## config.mk

```make
export PLATFORM = asap7
export DESIGN_NAME = vending_ctrl_param
export DESIGN_NICKNAME = d
export VERILOG_FILES = /design/src/rtl/vending_pkg.sv /design/src/rtl/vending_stock_bank.sv /design/src/rtl/vending_ctrl_param.sv
export SDC_FILE = /design/constraint.sdc
export NUM_CORES = 1
export LEC_CHECK = 0
export BUFFER_PORTS_ARGS = -buffer_cell BUFx2_ASAP7_75t_R
export CAP_MARGIN = 0
export CORE_UTILIZATION = 40
export CORNER = BC
export DETAILED_ROUTE_END_ITERATION = 6
export PLACE_DENSITY_LB_ADDON = 0.05
export SYNTH_ARGS = -nofsm -noshare
export SYNTH_HDL_FRONTEND = slang
export SYNTH_SLANG_ARGS = --single-unit
```

## constraint.sdc

```tcl
# times in ps, capacitances in fF
create_clock -name clk -period 420 [get_ports clk]
set_input_delay 42 -clock clk [delete_from_list [all_inputs] [get_ports clk]]
set_output_delay 42 -clock clk [all_outputs]
set_load 2 [all_outputs]
```

## src/rtl/vending_pkg.sv

```systemverilog
// Shared state codes, drink-code constants and price-table lookup for the
// parametrised vending controller.
package vending_pkg;

    typedef logic [1:0] state_t;

    localparam state_t ST_IDLE     = 2'd0;
    localparam state_t ST_COLLECT  = 2'd1;
    localparam state_t ST_DISPENSE = 2'd2;
    localparam state_t ST_REFUND   = 2'd3;

    localparam int DRINK_NONE  = 0;
    localparam int PRICE_TBL_W = 1024;

    // Extracts entry idx of a packed table of w-bit fields, zero-extended.
    function automatic logic [31:0] price_lookup(input logic [PRICE_TBL_W-1:0] tbl,
                                                 input int idx,
                                                 input int w);
        logic [31:0] p;
        logic [9:0]  pos;
        p   = '0;
        pos = '0;
        for (int b = 0; b < 32; b++) begin
            if (b < w) begin
                pos      = 10'(idx * w + b);
                p[b[4:0]] = tbl[pos];
            end
        end
        return p;
    endfunction

endpackage

```

## src/rtl/vending_stock_bank.sv

```systemverilog
// Per-drink stock counters: bulk reload, decrement by index, empty flags.
module vending_stock_bank
    import vending_pkg::*;
#(
    parameter int NUM_DRINKS = 4,
    parameter int DRINK_W    = $clog2(NUM_DRINKS),
    parameter int STOCK_W    = 4,
    parameter int STOCK_INIT = 3
) (
    input  logic                  clk,
    input  logic                  reset,
    input  logic                  reload,
    input  logic                  dec,
    input  logic [DRINK_W-1:0]    dec_idx,
    output logic [NUM_DRINKS-1:0] empty
);

    logic [NUM_DRINKS-1:0][STOCK_W-1:0] cnt;

    for (genvar g = 0; g < NUM_DRINKS; g++) begin : g_cnt
        // Reload wins over a same-cycle decrement.
        always_ff @(posedge clk or posedge reset) begin
            if (reset)
                cnt[g] <= STOCK_W'(STOCK_INIT);
            else if (reload)
                cnt[g] <= STOCK_W'(STOCK_INIT);
            else if (dec && dec_idx == DRINK_W'(g) && cnt[g] != '0)
                cnt[g] <= cnt[g] - 1'b1;
        end

        assign empty[g] = (cnt[g] == '0);
    end

endmodule

```

## src/rtl/vending_ctrl_param.sv

```systemverilog
// Multi-coin, N-drink vending controller: credit accumulation, price/stock
// checks, dispense with change, cancel and inactivity refunds.
module vending_ctrl_param
    import vending_pkg::*;
#(
    parameter int                              MONEY_W     = 8,
    parameter int                              NUM_DRINKS  = 4,
    parameter int                              DRINK_W     = $clog2(NUM_DRINKS),
    parameter logic [NUM_DRINKS*MONEY_W-1:0]   PRICES      = {8'd15, 8'd20, 8'd30, 8'd0},
    parameter int                              MAX_CREDIT  = 100,
    parameter int                              STOCK_W     = 4,
    parameter int                              STOCK_INIT  = 3,
    parameter int                              TIMEOUT_CYC = 16
) (
    input  logic                  clk,
    input  logic                  reset,
    input  logic                  coin_valid_i,
    input  logic [MONEY_W-1:0]    coin_i,
    input  logic                  select_valid_i,
    input  logic [DRINK_W-1:0]    select_i,
    input  logic                  cancel_i,
    input  logic                  restock_i,
    output logic                  ready_o,
    output logic                  done_o,
    output logic [DRINK_W-1:0]    drink_o,
    output logic [MONEY_W-1:0]    change_o,
    output logic                  reject_o,
    output logic                  short_o,
    output logic                  empty_o,
    output logic [NUM_DRINKS-1:0] stock_empty_o
);

    localparam int TMR_W = $clog2(TIMEOUT_CYC + 1);

    state_t               state, state_n;
    logic [MONEY_W-1:0]   credit, credit_n;
    logic [MONEY_W-1:0]   chg_q, chg_n;
    logic [DRINK_W-1:0]   sel_q, sel_n;
    logic [TMR_W-1:0]     tmr, tmr_n;
    logic                 rej_n, short_n, empty_n;
    logic                 dec, reload;
    logic [MONEY_W:0]     sum;
    logic [MONEY_W-1:0]   price;
    logic                 sel_bad;
    logic [NUM_DRINKS-1:0] empty_flags;

    assign sum     = {1'b0, credit} + {1'b0, coin_i};
    assign price   = MONEY_W'(price_lookup(PRICE_TBL_W'(PRICES), int'(select_i), MONEY_W));
    assign sel_bad = (select_i == DRINK_W'(DRINK_NONE)) || (int'(select_i) >= NUM_DRINKS);

    vending_stock_bank #(
        .NUM_DRINKS (NUM_DRINKS),
        .DRINK_W    (DRINK_W),
        .STOCK_W    (STOCK_W),
        .STOCK_INIT (STOCK_INIT)
    ) u_stock (
        .clk     (clk),
        .reset   (reset),
        .reload  (reload),
        .dec     (dec),
        .dec_idx (select_i),
        .empty   (empty_flags)
    );

    assign stock_empty_o = empty_flags;

    always_comb begin
        state_n  = state;
        credit_n = credit;
        chg_n    = chg_q;
        sel_n    = sel_q;
        tmr_n    = tmr;
        rej_n    = 1'b0;
        short_n  = 1'b0;
        empty_n  = 1'b0;
        dec      = 1'b0;
        reload   = 1'b0;

        case (state)
            ST_IDLE, ST_COLLECT: begin
                if (state == ST_COLLECT)
                    tmr_n = tmr + 1'b1;

                // cancel > select > coin; a coin losing arbitration is refused
                if (cancel_i) begin
                    rej_n = coin_valid_i;
                    if (state == ST_COLLECT) begin
                        state_n  = ST_REFUND;
                        sel_n    = DRINK_W'(DRINK_NONE);
                        chg_n    = credit;
                        credit_n = '0;
                    end
                end else if (select_valid_i) begin
                    rej_n = coin_valid_i;
                    if (sel_bad) begin
                        if (state == ST_COLLECT) begin
                            state_n  = ST_REFUND;
                            sel_n    = DRINK_W'(DRINK_NONE);
                            chg_n    = credit;
                            credit_n = '0;
                        end
                    end else if (empty_flags[select_i]) begin
                        empty_n = 1'b1;
                    end else if (price == '0 || credit < price) begin
                        short_n = 1'b1;
                    end else begin
                        state_n  = ST_DISPENSE;
                        sel_n    = select_i;
                        chg_n    = credit - price;
                        credit_n = '0;
                        dec      = 1'b1;
                    end
                end else if (coin_valid_i) begin
                    if (sum > (MONEY_W+1)'(MAX_CREDIT)) begin
                        rej_n = 1'b1;
                    end else if (coin_i != '0) begin
                        credit_n = sum[MONEY_W-1:0];
                        state_n  = ST_COLLECT;
                        tmr_n    = '0;
                    end else if (state == ST_COLLECT) begin
                        tmr_n = '0;
                    end
                end

                if (state == ST_COLLECT && state_n == ST_COLLECT &&
                    tmr_n == TMR_W'(TIMEOUT_CYC)) begin
                    state_n  = ST_REFUND;
                    sel_n    = DRINK_W'(DRINK_NONE);
                    chg_n    = credit_n;
                    credit_n = '0;
                end

                if (state == ST_IDLE && restock_i)
                    reload = 1'b1;
            end
            default: begin
                rej_n   = coin_valid_i;
                state_n = ST_IDLE;
                tmr_n   = '0;
            end
        endcase
    end

    // Handshake outputs lag the state by one edge so done_o spans the cycle
    // after the dispense/refund state is entered.
    always_ff @(posedge clk or posedge reset) begin
        if (reset) begin
            state    <= ST_IDLE;
            credit   <= '0;
            chg_q    <= '0;
            sel_q    <= '0;
            tmr      <= '0;
            ready_o  <= 1'b1;
            done_o   <= 1'b0;
            drink_o  <= '0;
            change_o <= '0;
            reject_o <= 1'b0;
            short_o  <= 1'b0;
            empty_o  <= 1'b0;
        end else begin
            state    <= state_n;
            credit   <= credit_n;
            chg_q    <= chg_n;
            sel_q    <= sel_n;
            tmr      <= tmr_n;
            ready_o  <= (state == ST_IDLE) || (state == ST_COLLECT);
            done_o   <= (state == ST_DISPENSE) || (state == ST_REFUND);
            drink_o  <= (state == ST_DISPENSE) ? sel_q : '0;
            change_o <= (state == ST_DISPENSE || state == ST_REFUND) ? chg_q : '0;
            reject_o <= rej_n;
            short_o  <= short_n;
            empty_o  <= empty_n;
        end
    end

endmodule

```

======== Yosys cells after proc, flatten, opt, wreduce, memory -nomap -nowiden ========
Memory sizes are Yosys's and may differ from the RTL's.
Index checks and enable logic that the tools add are counted.
operators by class
  $lt $le $gt $ge ......................... 11
  mux-type cells .......................... 90
  equality and inequality tests ........... 10
  reductions and logical operators ........ 33
  add/subtract/negate cells ............... 14
operator list
  operator               count
  $mux W8                18
  $lt A6 B11 Y1 const B  7
  $mux W5                9
  $mux W2                20
  $mux W1                33
  $mux W4                8
  $add A5 B3 Y6 const B  4
  $logic_not A4 Y1       4
  $reduce_bool A4 Y1     4
  $sub A4 B1 Y4 const B  4
  $add A5 B2 Y6 const B  2
  $logic_and A1 B1 Y1    11
  $lt A5 B11 Y1 const B  1
  $add A8 B8 Y9          1
  $gt A9 B7 Y1 const B   1
  $eq A2 B2 Y1 const B   4
  $logic_not A8 Y1       1
  $lt A8 B8 Y1           1
  $ne A4 B3 Y1 const B   2
  $reduce_bool A2 Y1     4
  $reduce_bool A8 Y1     1
  $sub A8 B8 Y8          1
  $add A5 B1 Y6 const B  1
  $eq A2 B1 Y1 const B   3
  other kinds (9)        13
storage, ports and cells
  bits of input ports ..................... 16
  memory bits (read-only) ................. 7168
  memories ................................ 7
  flip-flop bits (word level) ............. 56
memory list
  name             depth  width  rd ports  clocked after memory_dff  wr ports  RTL line           RTL
  (no name shown)  1024   1      1         0                         0         vending_pkg.sv:26  p[b[4:0]] = tbl[pos];
  (no name shown)  1024   1      1         0                         0         vending_pkg.sv:26
  (no name shown)  1024   1      1         0                         0         vending_pkg.sv:26
  (no name shown)  1024   1      1         0                         0         vending_pkg.sv:26
  (no name shown)  1024   1      1         0                         0         vending_pkg.sv:26
  (no name shown)  1024   1      1         0                         0         vending_pkg.sv:26
  1 more memories  --     --     --        --                        --        --

======== Longest topological paths before layout ========
Gate-level depths: netlist of run 1.
  word-level depth ........................ 16
  gate-level depth with buffers ........... 15
  gate-level depth less buffers ........... 14

======== By module ========
Synthesis of run 1 repeated with hierarchy kept, for this count alone.
second synthesis, totals
  cells, all modules ...................... 431
  area, all modules ....................... 58.174 µm²
by module, submodules not included
  module              sequential area each (µm²)  instances  cells each  area each (µm²)
  vending_ctrl_param  15.163                      1          348         45.490
  vending_stock_bank  6.065                       1          83          12.685

======== Least setup slack after synthesis of run 1 ========
No wires, ideal clock.
  path type ............................... register -> register
  start ................................... register credit[0]
  end ..................................... register chg_q[1]
  cell stages (with the launch flop) ...... 15
  buffers on the path ..................... 0
  library setup time ...................... 14.7 ps
  data required time ...................... 405.3 ps
  arrival time ............................ 380.7 ps
  setup slack ............................. 24.5 ps
  cells stage by stage .................... DFFASRHQNx1 INVx1 NAND2x1 FAx1 XOR2x2 XNOR2x2 OAI21x1 AND3x1 AO32x1 OA21x2 NAND2x2 AOI211x1 AO32x2 NAND2x2 OA31x2
between the ends
  word-level cells in the longest chain between the ends .. 13
RTL lines
  what                                                    RTL line                   RTL
  start: declaration                                      vending_ctrl_param.sv:36   logic [MONEY_W-1:0] credit, credit_n;
  start signal: assignment                                vending_ctrl_param.sv:162  credit <= credit_n;
  branches (longest 13 deep; another with $add A8 B8 Y9)  --
  end signal: assignment                                  vending_ctrl_param.sv:163  chg_q <= chg_n;
  end: declaration                                        vending_ctrl_param.sv:37   logic [MONEY_W-1:0] chg_q, chg_n;
Parallel ways; which one is timed is not known. The select of a mux whose other input is x is not followed.
A chain may end at the register's enable or synchronous reset.

======== Worst setup path in the final report of run 1 ========
  start ................................... register credit[1]
  end ..................................... register chg_q[1]
The elaborated chain is that of the path after synthesis.

==> impl_metrics.env, run 1 <==
export IMPL_rows=44
export IMPL_cp_start_kind="flop"
export IMPL_design_core_area_um2=142
export IMPL_grt_pass1_wl_um=1920
export IMPL_tns_ps=0
export IMPL_synth_area_um2=57.5
export IMPL_nNetsFinal=527
export IMPL_cp_end_kind="flop"
export IMPL_cts_buffers=5
export IMPL_whs_ps=8.17
export IMPL_htree_levels=2
export IMPL_ys_flop_type="DFFASRHQNx1"
export IMPL_synthToLayoutAreaGrowth_pct=13.0
export IMPL_critPathTopFamily="compound AO/OA/AOI/OAI gates"
export IMPL_synth_top_area_cell="DFFASRHQNx1"
export IMPL_wirelength_um=1180
export IMPL_grt_remaining_overflow=0
export IMPL_hold_class="in2reg"
export IMPL_cts_hold_buf=0
export IMPL_whs_path_depth=3
export IMPL_die_h_um=14.0
export IMPL_rsz0062_at_grt="false"
export IMPL_critPathRequiredTime_ps=453
export IMPL_regArea_um2=21.2
export IMPL_yosysWarningCount=1
export IMPL_ant_nets=0
export IMPL_vias_per_cell=6.70
export IMPL_drcViolationCount=0
export IMPL_peakVddDrop_mv=2.35
export IMPL_initial_core_util_pct=40.6
export IMPL_io_buffers=34
export IMPL_clock_latency_ps=47
export IMPL_crit_buf_inv=0
export IMPL_fin_crit_sh_pct=91.7
export IMPL_drtPass1Iterations=4
export IMPL_antennaDiodeCount=0
export IMPL_multiInputGateArea_um2=32.0
export IMPL_power_leakage_nw=32.8
export IMPL_slowest_stage="DFFASRHQNx1"
export IMPL_cap_violations=0
export IMPL_relSlewSlack_pct=38.6
export IMPL_die_w_um=14.0
export IMPL_skew_ps=3.86
export IMPL_synth_cell_types=45
export IMPL_cts_root_buf="BUFx4"
export IMPL_place_gp_congestion=0.579
export IMPL_cts_sinks=56
export IMPL_synth_top_area_share_pct=36.9
export IMPL_final_cell_mix="56 x DFFASRHQNx1, 56 x TIEHIx1, 50 x INVx1"
export IMPL_cp_num_cells=12
export IMPL_clk_pin_slew_ps=24
export IMPL_grt_max_degree=57
export IMPL_hold_violations=0
export IMPL_max_stage_delay_ps=62
export IMPL_yosysSeqAreaShare_pct=36.9
export IMPL_cts_setup_buffers=0
export IMPL_maxSlewViolCount=0
export IMPL_drt_iter0_drc=117
export IMPL_instances_no_fill=599
export IMPL_num_vias=4014
export IMPL_drive_gt1_share_pct=28.6
export IMPL_syn_inst=426
export IMPL_track_usage_pct=7.71
export IMPL_synth_area_top_cells="DFFASRHQNx1 37%, AO21x1 4.9%, NAND2x1 4.9%"
export IMPL_place_inst=591
export IMPL_n_fill_cell=814
export IMPL_cts_tree="built"
export IMPL_p_per_area_nw_per_um2=12400
export IMPL_max_clock_freq_mhz=2600
export IMPL_status="finished clean"
export IMPL_final_util_pct=45.9
export IMPL_wl_per_cell_um=1.97
export IMPL_die_area_um2=196
export IMPL_crit_path_cell_trace="FAx1 -> XOR2x2 -> XNOR2x2 -> OAI21x1 -> AND3x1 -> AO32x1 -> OA21x2 -> AO32x1 -> OAI21x1 -> AO32x2 -> NAND2x2 -> OA31x2"
export IMPL_dp_hpwl_um=903
export IMPL_reg2reg_depth=12
export IMPL_cts_buffer_depth=2
export IMPL_min_period_ps=385
export IMPL_ys_ff_latch=56
export IMPL_grt_pass1_vias=3735
export IMPL_arrival_ps=419
export IMPL_postSynthAreaPerCell_um2=0.135
export IMPL_finalSetupViolCount=0
export IMPL_synth_async_reset_ratio_pct=100
export IMPL_worstSetupPathType="reg2reg"
export IMPL_power_total_w=0.000808
export IMPL_worst_slew_pin_slew_ps=196
export IMPL_cp_max_fo=8
export IMPL_ios=35
export IMPL_cts_resized=0
[Yosys cell counts (all sizes together) (7+ instances only)]
library cell,instances
AOI21,12
NOR2,22
OA21,10
XOR2,7
OR3,8
AO22,11
AND2,24
NAND2,34
XNOR2,14
OR2,10
AND3,29
OAI21,12
DFFASRHQN,56
AND4,15
BUF,21
AO21,38
INV,55
AO32,7
[power breakdown]
part | total (W) | switching (W) | leakage [nW] | internal [W]
Sequential | 0.000245 | 0.0000391 | 6.08 | 0.000206
Combinational | 0.000439 | 0.000233 | 25.8 | 0.000206
Clock | 0.000124 | 0.0000664 | 0.843 | 0.0000576
[metal layers]
metal / wire, um / share of wire [%] / track usage (%)
M5: 29 / 2.5 / 1.93
M2: 502 / 43 / 19.1
M4: 82 / 6.9 / 1.95
M7: 0 / 0 / 0
M6: 0 / 0 / 0
M3: 567 / 48 / 14.7
[tightest hold or removal path, delay by kind of cell]
family                 cells  cell delay [ps]
buffers and inverters      2               18
AND/OR/NAND/NOR            1                8
[final timing paths]
check                      slack [ps]                           to                   from
min in group asynchronous          35   u_stock.cnt[6]$_DFFE_PP0P_                  reset
max                                35         chg_q[1]$_DFFE_PP0P_  credit[1]$_DFFE_PP0P_
min reg2reg                        37        change_o[4]$_DFF_PP0_   chg_q[4]$_DFFE_PP0P_
max reg2reg                        35         chg_q[1]$_DFFE_PP0P_  credit[1]$_DFFE_PP0P_
max in group asynchronous         310  u_stock.cnt[12]$_DFFE_PP1P_                  reset
min                                 8           reject_o$_DFF_PP0_           coin_valid_i
[through the flow]
step / cell area (um2) / setup WS [ps]
final: 65.0 / 34.7
after global routing: 65.0 / 23.6
after detailed placement: 64.0 / 32.6
after floorplan: 60.0 / 24.5
after global placement: 64.0 / 35.3
after CTS: 65.0 / 33.2
[area by class of cell]
class / instances / share of cell area, %
Clock buffer: 7 / 1.41
Clock inverter: 1 / 0.157
Inverter: 55 / 3.83
Multi-Input combinational cell: 293 / 49.2
Sequential cell: 56 / 32.6
Tap cell: 88 / 3.95
Tie cell: 56 / 3.77
Timing Repair Buffer: 43 / 5.02
[state kept, by name, indices dropped and copies added, names as in the netlist]
register and count:
drink_o 2, chg_q 8, done_o 1, ready_o 1, credit 8, reject_o 1
u_stock.cnt 16, empty_o 1, short_o 1, change_o 8, state 2, sel_q 2
tmr 5
[cells by family (layout without fill, tap and decap cells)]
| logic type | Yosys count | count (layout) | synth area share [%] |
|---|---|---|---|
| buffers and inverters | 76 | 106 | 7.42 |
| XOR/XNOR | 21 | 21 | 5.88 |
| AO/OA/AOI/OAI | 117 | 117 | 24.6 |
| adder cells (fa/ha/maj) | 2 | 2 | 0.583 |
| flip-flops | 56 | 56 | 36.9 |
| other | 1 | 56 | 0.0760 |
| AND/OR/NAND/NOR | 153 | 153 | 24.6 |
No activity file was read; power rests on OpenSTA's default activity.
==> run 2: changes to the inputs <==
--- a/config.mk
+++ b/config.mk
@@ -7,6 +7,7 @@
 export LEC_CHECK = 0
 export BUFFER_PORTS_ARGS = -buffer_cell BUFx2_ASAP7_75t_R
 export CAP_MARGIN = 0
+export CORE_MARGIN = 0.5
 export CORE_UTILIZATION = 40
 export CORNER = BC
 export DETAILED_ROUTE_END_ITERATION = 6
==> run 2 against run 1 <==
Against the previous run: clock skew is 0.32 ps lower; design area is 0.18% lower; fmax hardly changed; setup slack worse by 0.051 ps; clock-buffer cell count stayed put; worst hold slack worse by 1.1 ps; sequential power is 2% higher; largest cell class unchanged; combinational power is 0.9% lower.
==> impl_metrics.env, run 2 (synthesis gave the netlist of run 1 again) <==
export IMPL_use_m4_pct=1.88
export IMPL_track_usage_pct=8.94
export IMPL_max_clock_freq_mhz=2590
export IMPL_pwr_share_clk_pct=15.5
export IMPL_critPathRequiredTime_ps=454
export IMPL_grt_pass1_vias=3703
export IMPL_m3_usage_pct=17.7
export IMPL_worst_slew_pin_slew_ps=194
export IMPL_ant_nets=0
export IMPL_grt_pass1_wl_um=1860
export IMPL_nNetsFinal=525
export IMPL_clock_latency_ps=47
export IMPL_htree_levels=2
export IMPL_place_gp_congestion=0.569
export IMPL_pre_cts_ws_ps=32.2
export IMPL_cts_sinks=56
export IMPL_wirelength_um=1190
export IMPL_ios=35
export IMPL_grtUsagem2_pct=22.1
export IMPL_switching_share_pct=42.0
export IMPL_critPathTopFamily="compound AO/OA/AOI/OAI gates"
export IMPL_cap_violations=0
export IMPL_num_vias=4088
export IMPL_worst_slack_ps=34.6
export IMPL_fin_crit_sh_pct=91.8
export IMPL_grt_max_degree=57
export IMPL_min_period_ps=385
export IMPL_grt_busiest_layer="M2"
export IMPL_rsz0062_at_grt="false"
export IMPL_dp_hpwl_um=880
export IMPL_hold_violations=0
export IMPL_power_total_w=0.000809
export IMPL_power_leakage_nw=32.6
export IMPL_status="finished clean"
export IMPL_io_buffers=34
export IMPL_switchingPower_w=0.000340
export IMPL_cp_start_kind="flop"
export IMPL_largest_reg_flops=16
export IMPL_worstSetupPathType="reg2reg"
export IMPL_multiInputGateArea_um2=32.0
export IMPL_drive_gt1_share_pct=28.3
export IMPL_final_util_pct=45.8
export IMPL_arrival_ps=419
export IMPL_p_per_area_nw_per_um2=12500
export IMPL_cts_resized=0
export IMPL_die_w_um=13.0
export IMPL_grt_remaining_overflow=0
export IMPL_finalSetupViolCount=0
export IMPL_antennaDiodeCount=0
export IMPL_drtPass1Iterations=3
export IMPL_crit_buf_inv=0
export IMPL_initial_core_util_pct=40.6
export IMPL_regMostFlops="u_stock.cnt"
export IMPL_regArea_um2=21.2
export IMPL_cts_buffer_depth=2
export IMPL_hold_class="in2reg"
export IMPL_tns_ps=0
export IMPL_cts_setup_buffers=0
export IMPL_drcViolationCount=0
export IMPL_relSlewSlack_pct=39.5
export IMPL_skew_ps=3.54
export IMPL_synthToLayoutAreaGrowth_pct=12.8
export IMPL_internal_power_w=0.000469
export IMPL_die_h_um=13.0
export IMPL_cts_tree="built"
export IMPL_cp_max_fo=8
export IMPL_power_frac_comb_pct=53.8
export IMPL_cts_buffers=5
export IMPL_vias_per_cell=6.85
export IMPL_wl_per_cell_um=1.99
export IMPL_final_cell_mix="56 x DFFASRHQNx1, 56 x TIEHIx1, 50 x INVx1"
export IMPL_clk_pin_slew_ps=23
export IMPL_cp_end_kind="flop"
export IMPL_cts_hold_buf=0
export IMPL_n_fill_cell=786
export IMPL_slowest_stage="DFFASRHQNx1"
export IMPL_peakVddDrop_mv=3.10
export IMPL_max_stage_delay_ps=62
export IMPL_die_area_um2=169
export IMPL_design_core_area_um2=142
export IMPL_maxSlewViolCount=0
export IMPL_rows=44
export IMPL_cts_root_buf="BUFx4"
export IMPL_seqPwrFrac_pct=30.7
export IMPL_drt_iter0_drc=102
export IMPL_crit_path_cell_trace="FAx1 -> XOR2x2 -> XNOR2x2 -> OAI21x1 -> AND3x1 -> AO32x1 -> OA21x2 -> AO32x1 -> OAI21x1 -> AO32x2 -> NAND2x2 -> OA31x2"
[run 2: changes by cell type in the layout (fill, tap and decap cells not counted), sizes merged]
cell | before | now
BUF | 50 | 48
[run 2: layout make-up]
type                            count  area share [%]
Sequential cell                    56            32.7
Tap cell                           88            3.95
Clock inverter                      1           0.157
Clock buffer                        7            1.42
Tie cell                           56            3.77
Timing Repair Buffer               41            4.85
Inverter                           55            3.84
Multi-Input combinational cell    293            49.3
[run 2: worst paths after layout]
path | from | to | slack [ps] | cells after the start
setup / recovery | credit[1]$_DFFE_PP0P_ | chg_q[1]$_DFFE_PP0P_ | 35 | 12
hold / removal | coin_valid_i | reject_o$_DFF_PP0_ | 7 | 3
setup reg to reg | credit[1]$_DFFE_PP0P_ | chg_q[1]$_DFFE_PP0P_ | 35 | 12
hold reg to reg | chg_q[3]$_DFFE_PP0P_ | change_o[3]$_DFF_PP0_ | 35 | 1
max in group asynchronous | reset | u_stock.cnt[13]$_DFFE_PP1P_ | 311 | 2
min in group asynchronous | reset | drink_o[0]$_DFF_PP0_ | 38 | 2
[run 2: power groups by stage]
stage	combinational (W)	clock [W]	sequential, W
floorplan	0.000392	0	0.000242
global placement	0.000435	0	0.000254
detailed placement	0.000436	0	0.000254
CTS	0.000437	0.000128	0.000249
global route	0.000456	0.000134	0.000253
finish	0.000435	0.000125	0.000249
[run 2: through the flow]
step	cells	hold WS, ps	area, um2
floorplan	481	35.3	60.0
global placement	589	36.5	63.9
detailed placement	589	36.5	63.9
CTS	597	6.84	64.9
global route	597	5.55	64.9
finish	597	7.12	64.9
[run 2: routing by layer]
layer / vias up / routed length, um
M1: 1572 / -
M2: 2324 / 513
M3: 160 / 578
M4: 32 / 72
M5: 0 / 22
M6: 0 / 0
M7: - / 0
[run 2: worst register-to-register path, stage by stage, from the launching register on]
cell and delay [ps]:
DFFASRHQNx1 62, FAx1 41, XOR2x2 38, XNOR2x2 27, OAI21x1 6, AND3x1 19, AO32x1 20, OA21x2 25
AO32x1 23, OAI21x1 23, AO32x2 39, NAND2x2 20, OA31x2 30
==> run 3: changes to the inputs <==
--- a/config.mk
+++ b/config.mk
@@ -11,7 +11,7 @@
 export CORE_UTILIZATION = 40
 export CORNER = BC
 export DETAILED_ROUTE_END_ITERATION = 6
-export PLACE_DENSITY_LB_ADDON = 0.05
+export PLACE_DENSITY = 0.69
 export SYNTH_ARGS = -nofsm -noshare
 export SYNTH_HDL_FRONTEND = slang
 export SYNTH_SLANG_ARGS = --single-unit
==> constraint.sdc (replaced) <==
# times in ps, capacitances in fF
create_clock -name clk -period 460 [get_ports clk]
set_input_delay 46 -clock clk [delete_from_list [all_inputs] [get_ports clk]]
set_output_delay 46 -clock clk [all_outputs]
set_load 2 [all_outputs]
==> run 3 against run 2 <==
Against the previous run: fmax is 13% lower; die area unchanged; global-route usage fell by 0.68 points; combinational power down 11%; setup slack worse by 15 ps; largest power group unchanged; critical path type unchanged; wire length is 6.8% lower; flip-flop and latch count stayed put.
==> impl_metrics.env, run 3 (synthesis gave the netlist of run 1 again) <==
export IMPL_cp_end_kind="flop"
export IMPL_initial_core_util_pct=40.6
export IMPL_reg2reg_depth=14
export IMPL_grt_remaining_overflow=0
export IMPL_regMostFlops="u_stock.cnt"
export IMPL_relSlewSlack_pct=32.5
export IMPL_die_h_um=13.0
export IMPL_place_area_um2=63.5
export IMPL_crit_path_cell_trace="INVx1 -> NAND2x1 -> FAx1 -> XOR2x2 -> XNOR2x2 -> OAI21x1 -> AND3x1 -> AO32x1 -> OA21x2 -> NAND2x2 -> AOI211x1 -> AO32x2 -> NAND2x2 -> OA31x2"
export IMPL_rr_endpoint="chg_q[1]$_DFFE_PP0P_"
export IMPL_p_per_area_nw_per_um2=11100
export IMPL_drive_gt1_share_pct=27.7
export IMPL_wl_per_cell_um=1.87
export IMPL_finalSetupViolCount=0
export IMPL_grt_max_degree=42
export IMPL_cts_buffers=5
export IMPL_rows=44
export IMPL_grt_pass1_vias=3629
export IMPL_startpoint="credit[0]$_DFFE_PP0P_"
export IMPL_cp_max_fo=7
export IMPL_cts_root_buf="BUFx4"
export IMPL_power_total_w=0.000718
export IMPL_skew_ps=4.38
export IMPL_grt_pass1_wl_um=1760
export IMPL_drt_iter0_drc=131
export IMPL_final_util_pct=45.5
export IMPL_drtPass1Iterations=4
export IMPL_num_vias=4029
export IMPL_dp_hpwl_um=849
export IMPL_design_core_area_um2=142
export IMPL_cp_num_cells=14
export IMPL_track_usage_pct=8.26
export IMPL_critPathRequiredTime_ps=492
export IMPL_cts_buffer_depth=2
export IMPL_cts_setup_buffers=0
export IMPL_final_cell_mix="56 x DFFASRHQNx1, 56 x TIEHIx1, 51 x INVx1"
export IMPL_place_gp_congestion=0.600
export IMPL_cts_sinks=56
export IMPL_cts_hold_buf=0
export IMPL_clock_latency_ps=46
export IMPL_synthToLayoutAreaGrowth_pct=12.0
export IMPL_max_stage_delay_ps=56
export IMPL_status="finished clean"
export IMPL_critPathTopFamily="compound AO/OA/AOI/OAI gates"
export IMPL_n_fill_cell=757
export IMPL_ios=35
export IMPL_instances_no_fill=593
export IMPL_wirelength_um=1110
export IMPL_max_clock_freq_mhz=2270
export IMPL_rrSetupSlack_ps=20
export IMPL_wl_m4_um=82
export IMPL_nNetsFinal=521
export IMPL_cts_tree="built"
export IMPL_place_inst=585
export IMPL_htree_levels=2
export IMPL_die_w_um=13.0
export IMPL_arrival_ps=473
export IMPL_worst_slew_pin_slew_ps=216
export IMPL_multiInputGateArea_um2=32.1
export IMPL_antennaDiodeCount=0
export IMPL_io_buffers=34
export IMPL_worstSetupPathType="reg2reg"
export IMPL_min_period_ps=440
export IMPL_vias_per_cell=6.79
export IMPL_ant_nets=0
export IMPL_slowest_stage="DFFASRHQNx1"
export IMPL_fin_crit_sh_pct=95.8
export IMPL_largest_reg_flops=16
export IMPL_wl_m2_um=440
export IMPL_cts_resized=0
export IMPL_crit_buf_inv=1
export IMPL_die_area_um2=169
export IMPL_cp_start_kind="flop"
export IMPL_power_leakage_nw=31.9
export IMPL_tns_ps=0
export IMPL_r2r_start="credit[0]$_DFFE_PP0P_"
export IMPL_regArea_um2=21.2
export IMPL_crit_path_end="chg_q[1]$_DFFE_PP0P_"
export IMPL_hold_class="in2reg"
export IMPL_drcViolationCount=0
export IMPL_rsz0062_at_grt="false"
export IMPL_fin_area_um2=64.5
export IMPL_path_common_cell="NAND2x2"
export IMPL_clk_pin_slew_ps=25
export IMPL_hold_violations=0
export IMPL_wl_m3_um=560
export IMPL_peakVddDrop_mv=2.47
export IMPL_cap_violations=0
export IMPL_maxSlewViolCount=0
[run 3: how the worst min path moves through the flow]
stage / slack (ps) / depth (start not counted) / startpoint / endpoint
after floorplan: 35 / 1 / u_stock.cnt[1]$_DFFE_PP1P_ / u_stock.cnt[1]$_DFFE_PP1P_
after global placement: 36 / 1 / chg_q[4]$_DFFE_PP0P_ / change_o[4]$_DFF_PP0_
after detailed placement: 36 / 1 / chg_q[3]$_DFFE_PP0P_ / change_o[3]$_DFF_PP0_
after CTS: 12 / 3 / coin_valid_i / reject_o$_DFF_PP0_
after global routing: 12 / 3 / coin_valid_i / reject_o$_DFF_PP0_
final: 13 / 3 / coin_valid_i / reject_o$_DFF_PP0_
[run 3: layout make-up]
cell class                 count  share of cell area [%]
inverter                      55                    3.85
timing repair buffer          37                    4.25
clock buffer                   6                    1.06
sequential                    56                    32.9
clock inverter                 2                   0.271
multi-input combinational    293                    49.9
tie                           56                    3.80
tap                           88                    3.98
[run 3: worst register-to-register path: cells and delay by family, from the launching register on]
family / cells / stage delay, ps
AO/OA/AOI/OAI: 6 / 185
XOR/XNOR: 2 / 62
adder cells (fa/ha/maj): 1 / 31
buffers and inverters: 1 / 28
flip-flops: 1 / 56
AND/OR/NAND/NOR: 4 / 64
[run 3: per-layer routing]
| layer | GRT usage [%] | up-vias | part of all wire (%) |
|---|---|---|---|
| M3 | 16.8 | 195 | 51 |
| M1 | - | 1562 | - |
| M2 | 20.2 | 2245 | 40 |
| M7 | 0 | - | 0 |
| M4 | 1.32 | 27 | 7.4 |
| M6 | 0 | 0 | 0 |
| M5 | 1.81 | 0 | 2.0 |
[run 3: where the power goes]
part	internal [W]	switching, W	leakage [nW]
Combinational	0.000182	0.000204	25.2
Sequential	0.000188	0.0000439	6.08
Clock	0.0000392	0.0000609	0.663
[run 3: metrics by stage]
step	hold slack (ps)	setup slack, ps
detailed placement	36.5	22.5
global route	11.9	5.13
global placement	36.4	31.0
floorplan	35.3	64.5
finish	12.7	19.5
CTS	12.3	17.3
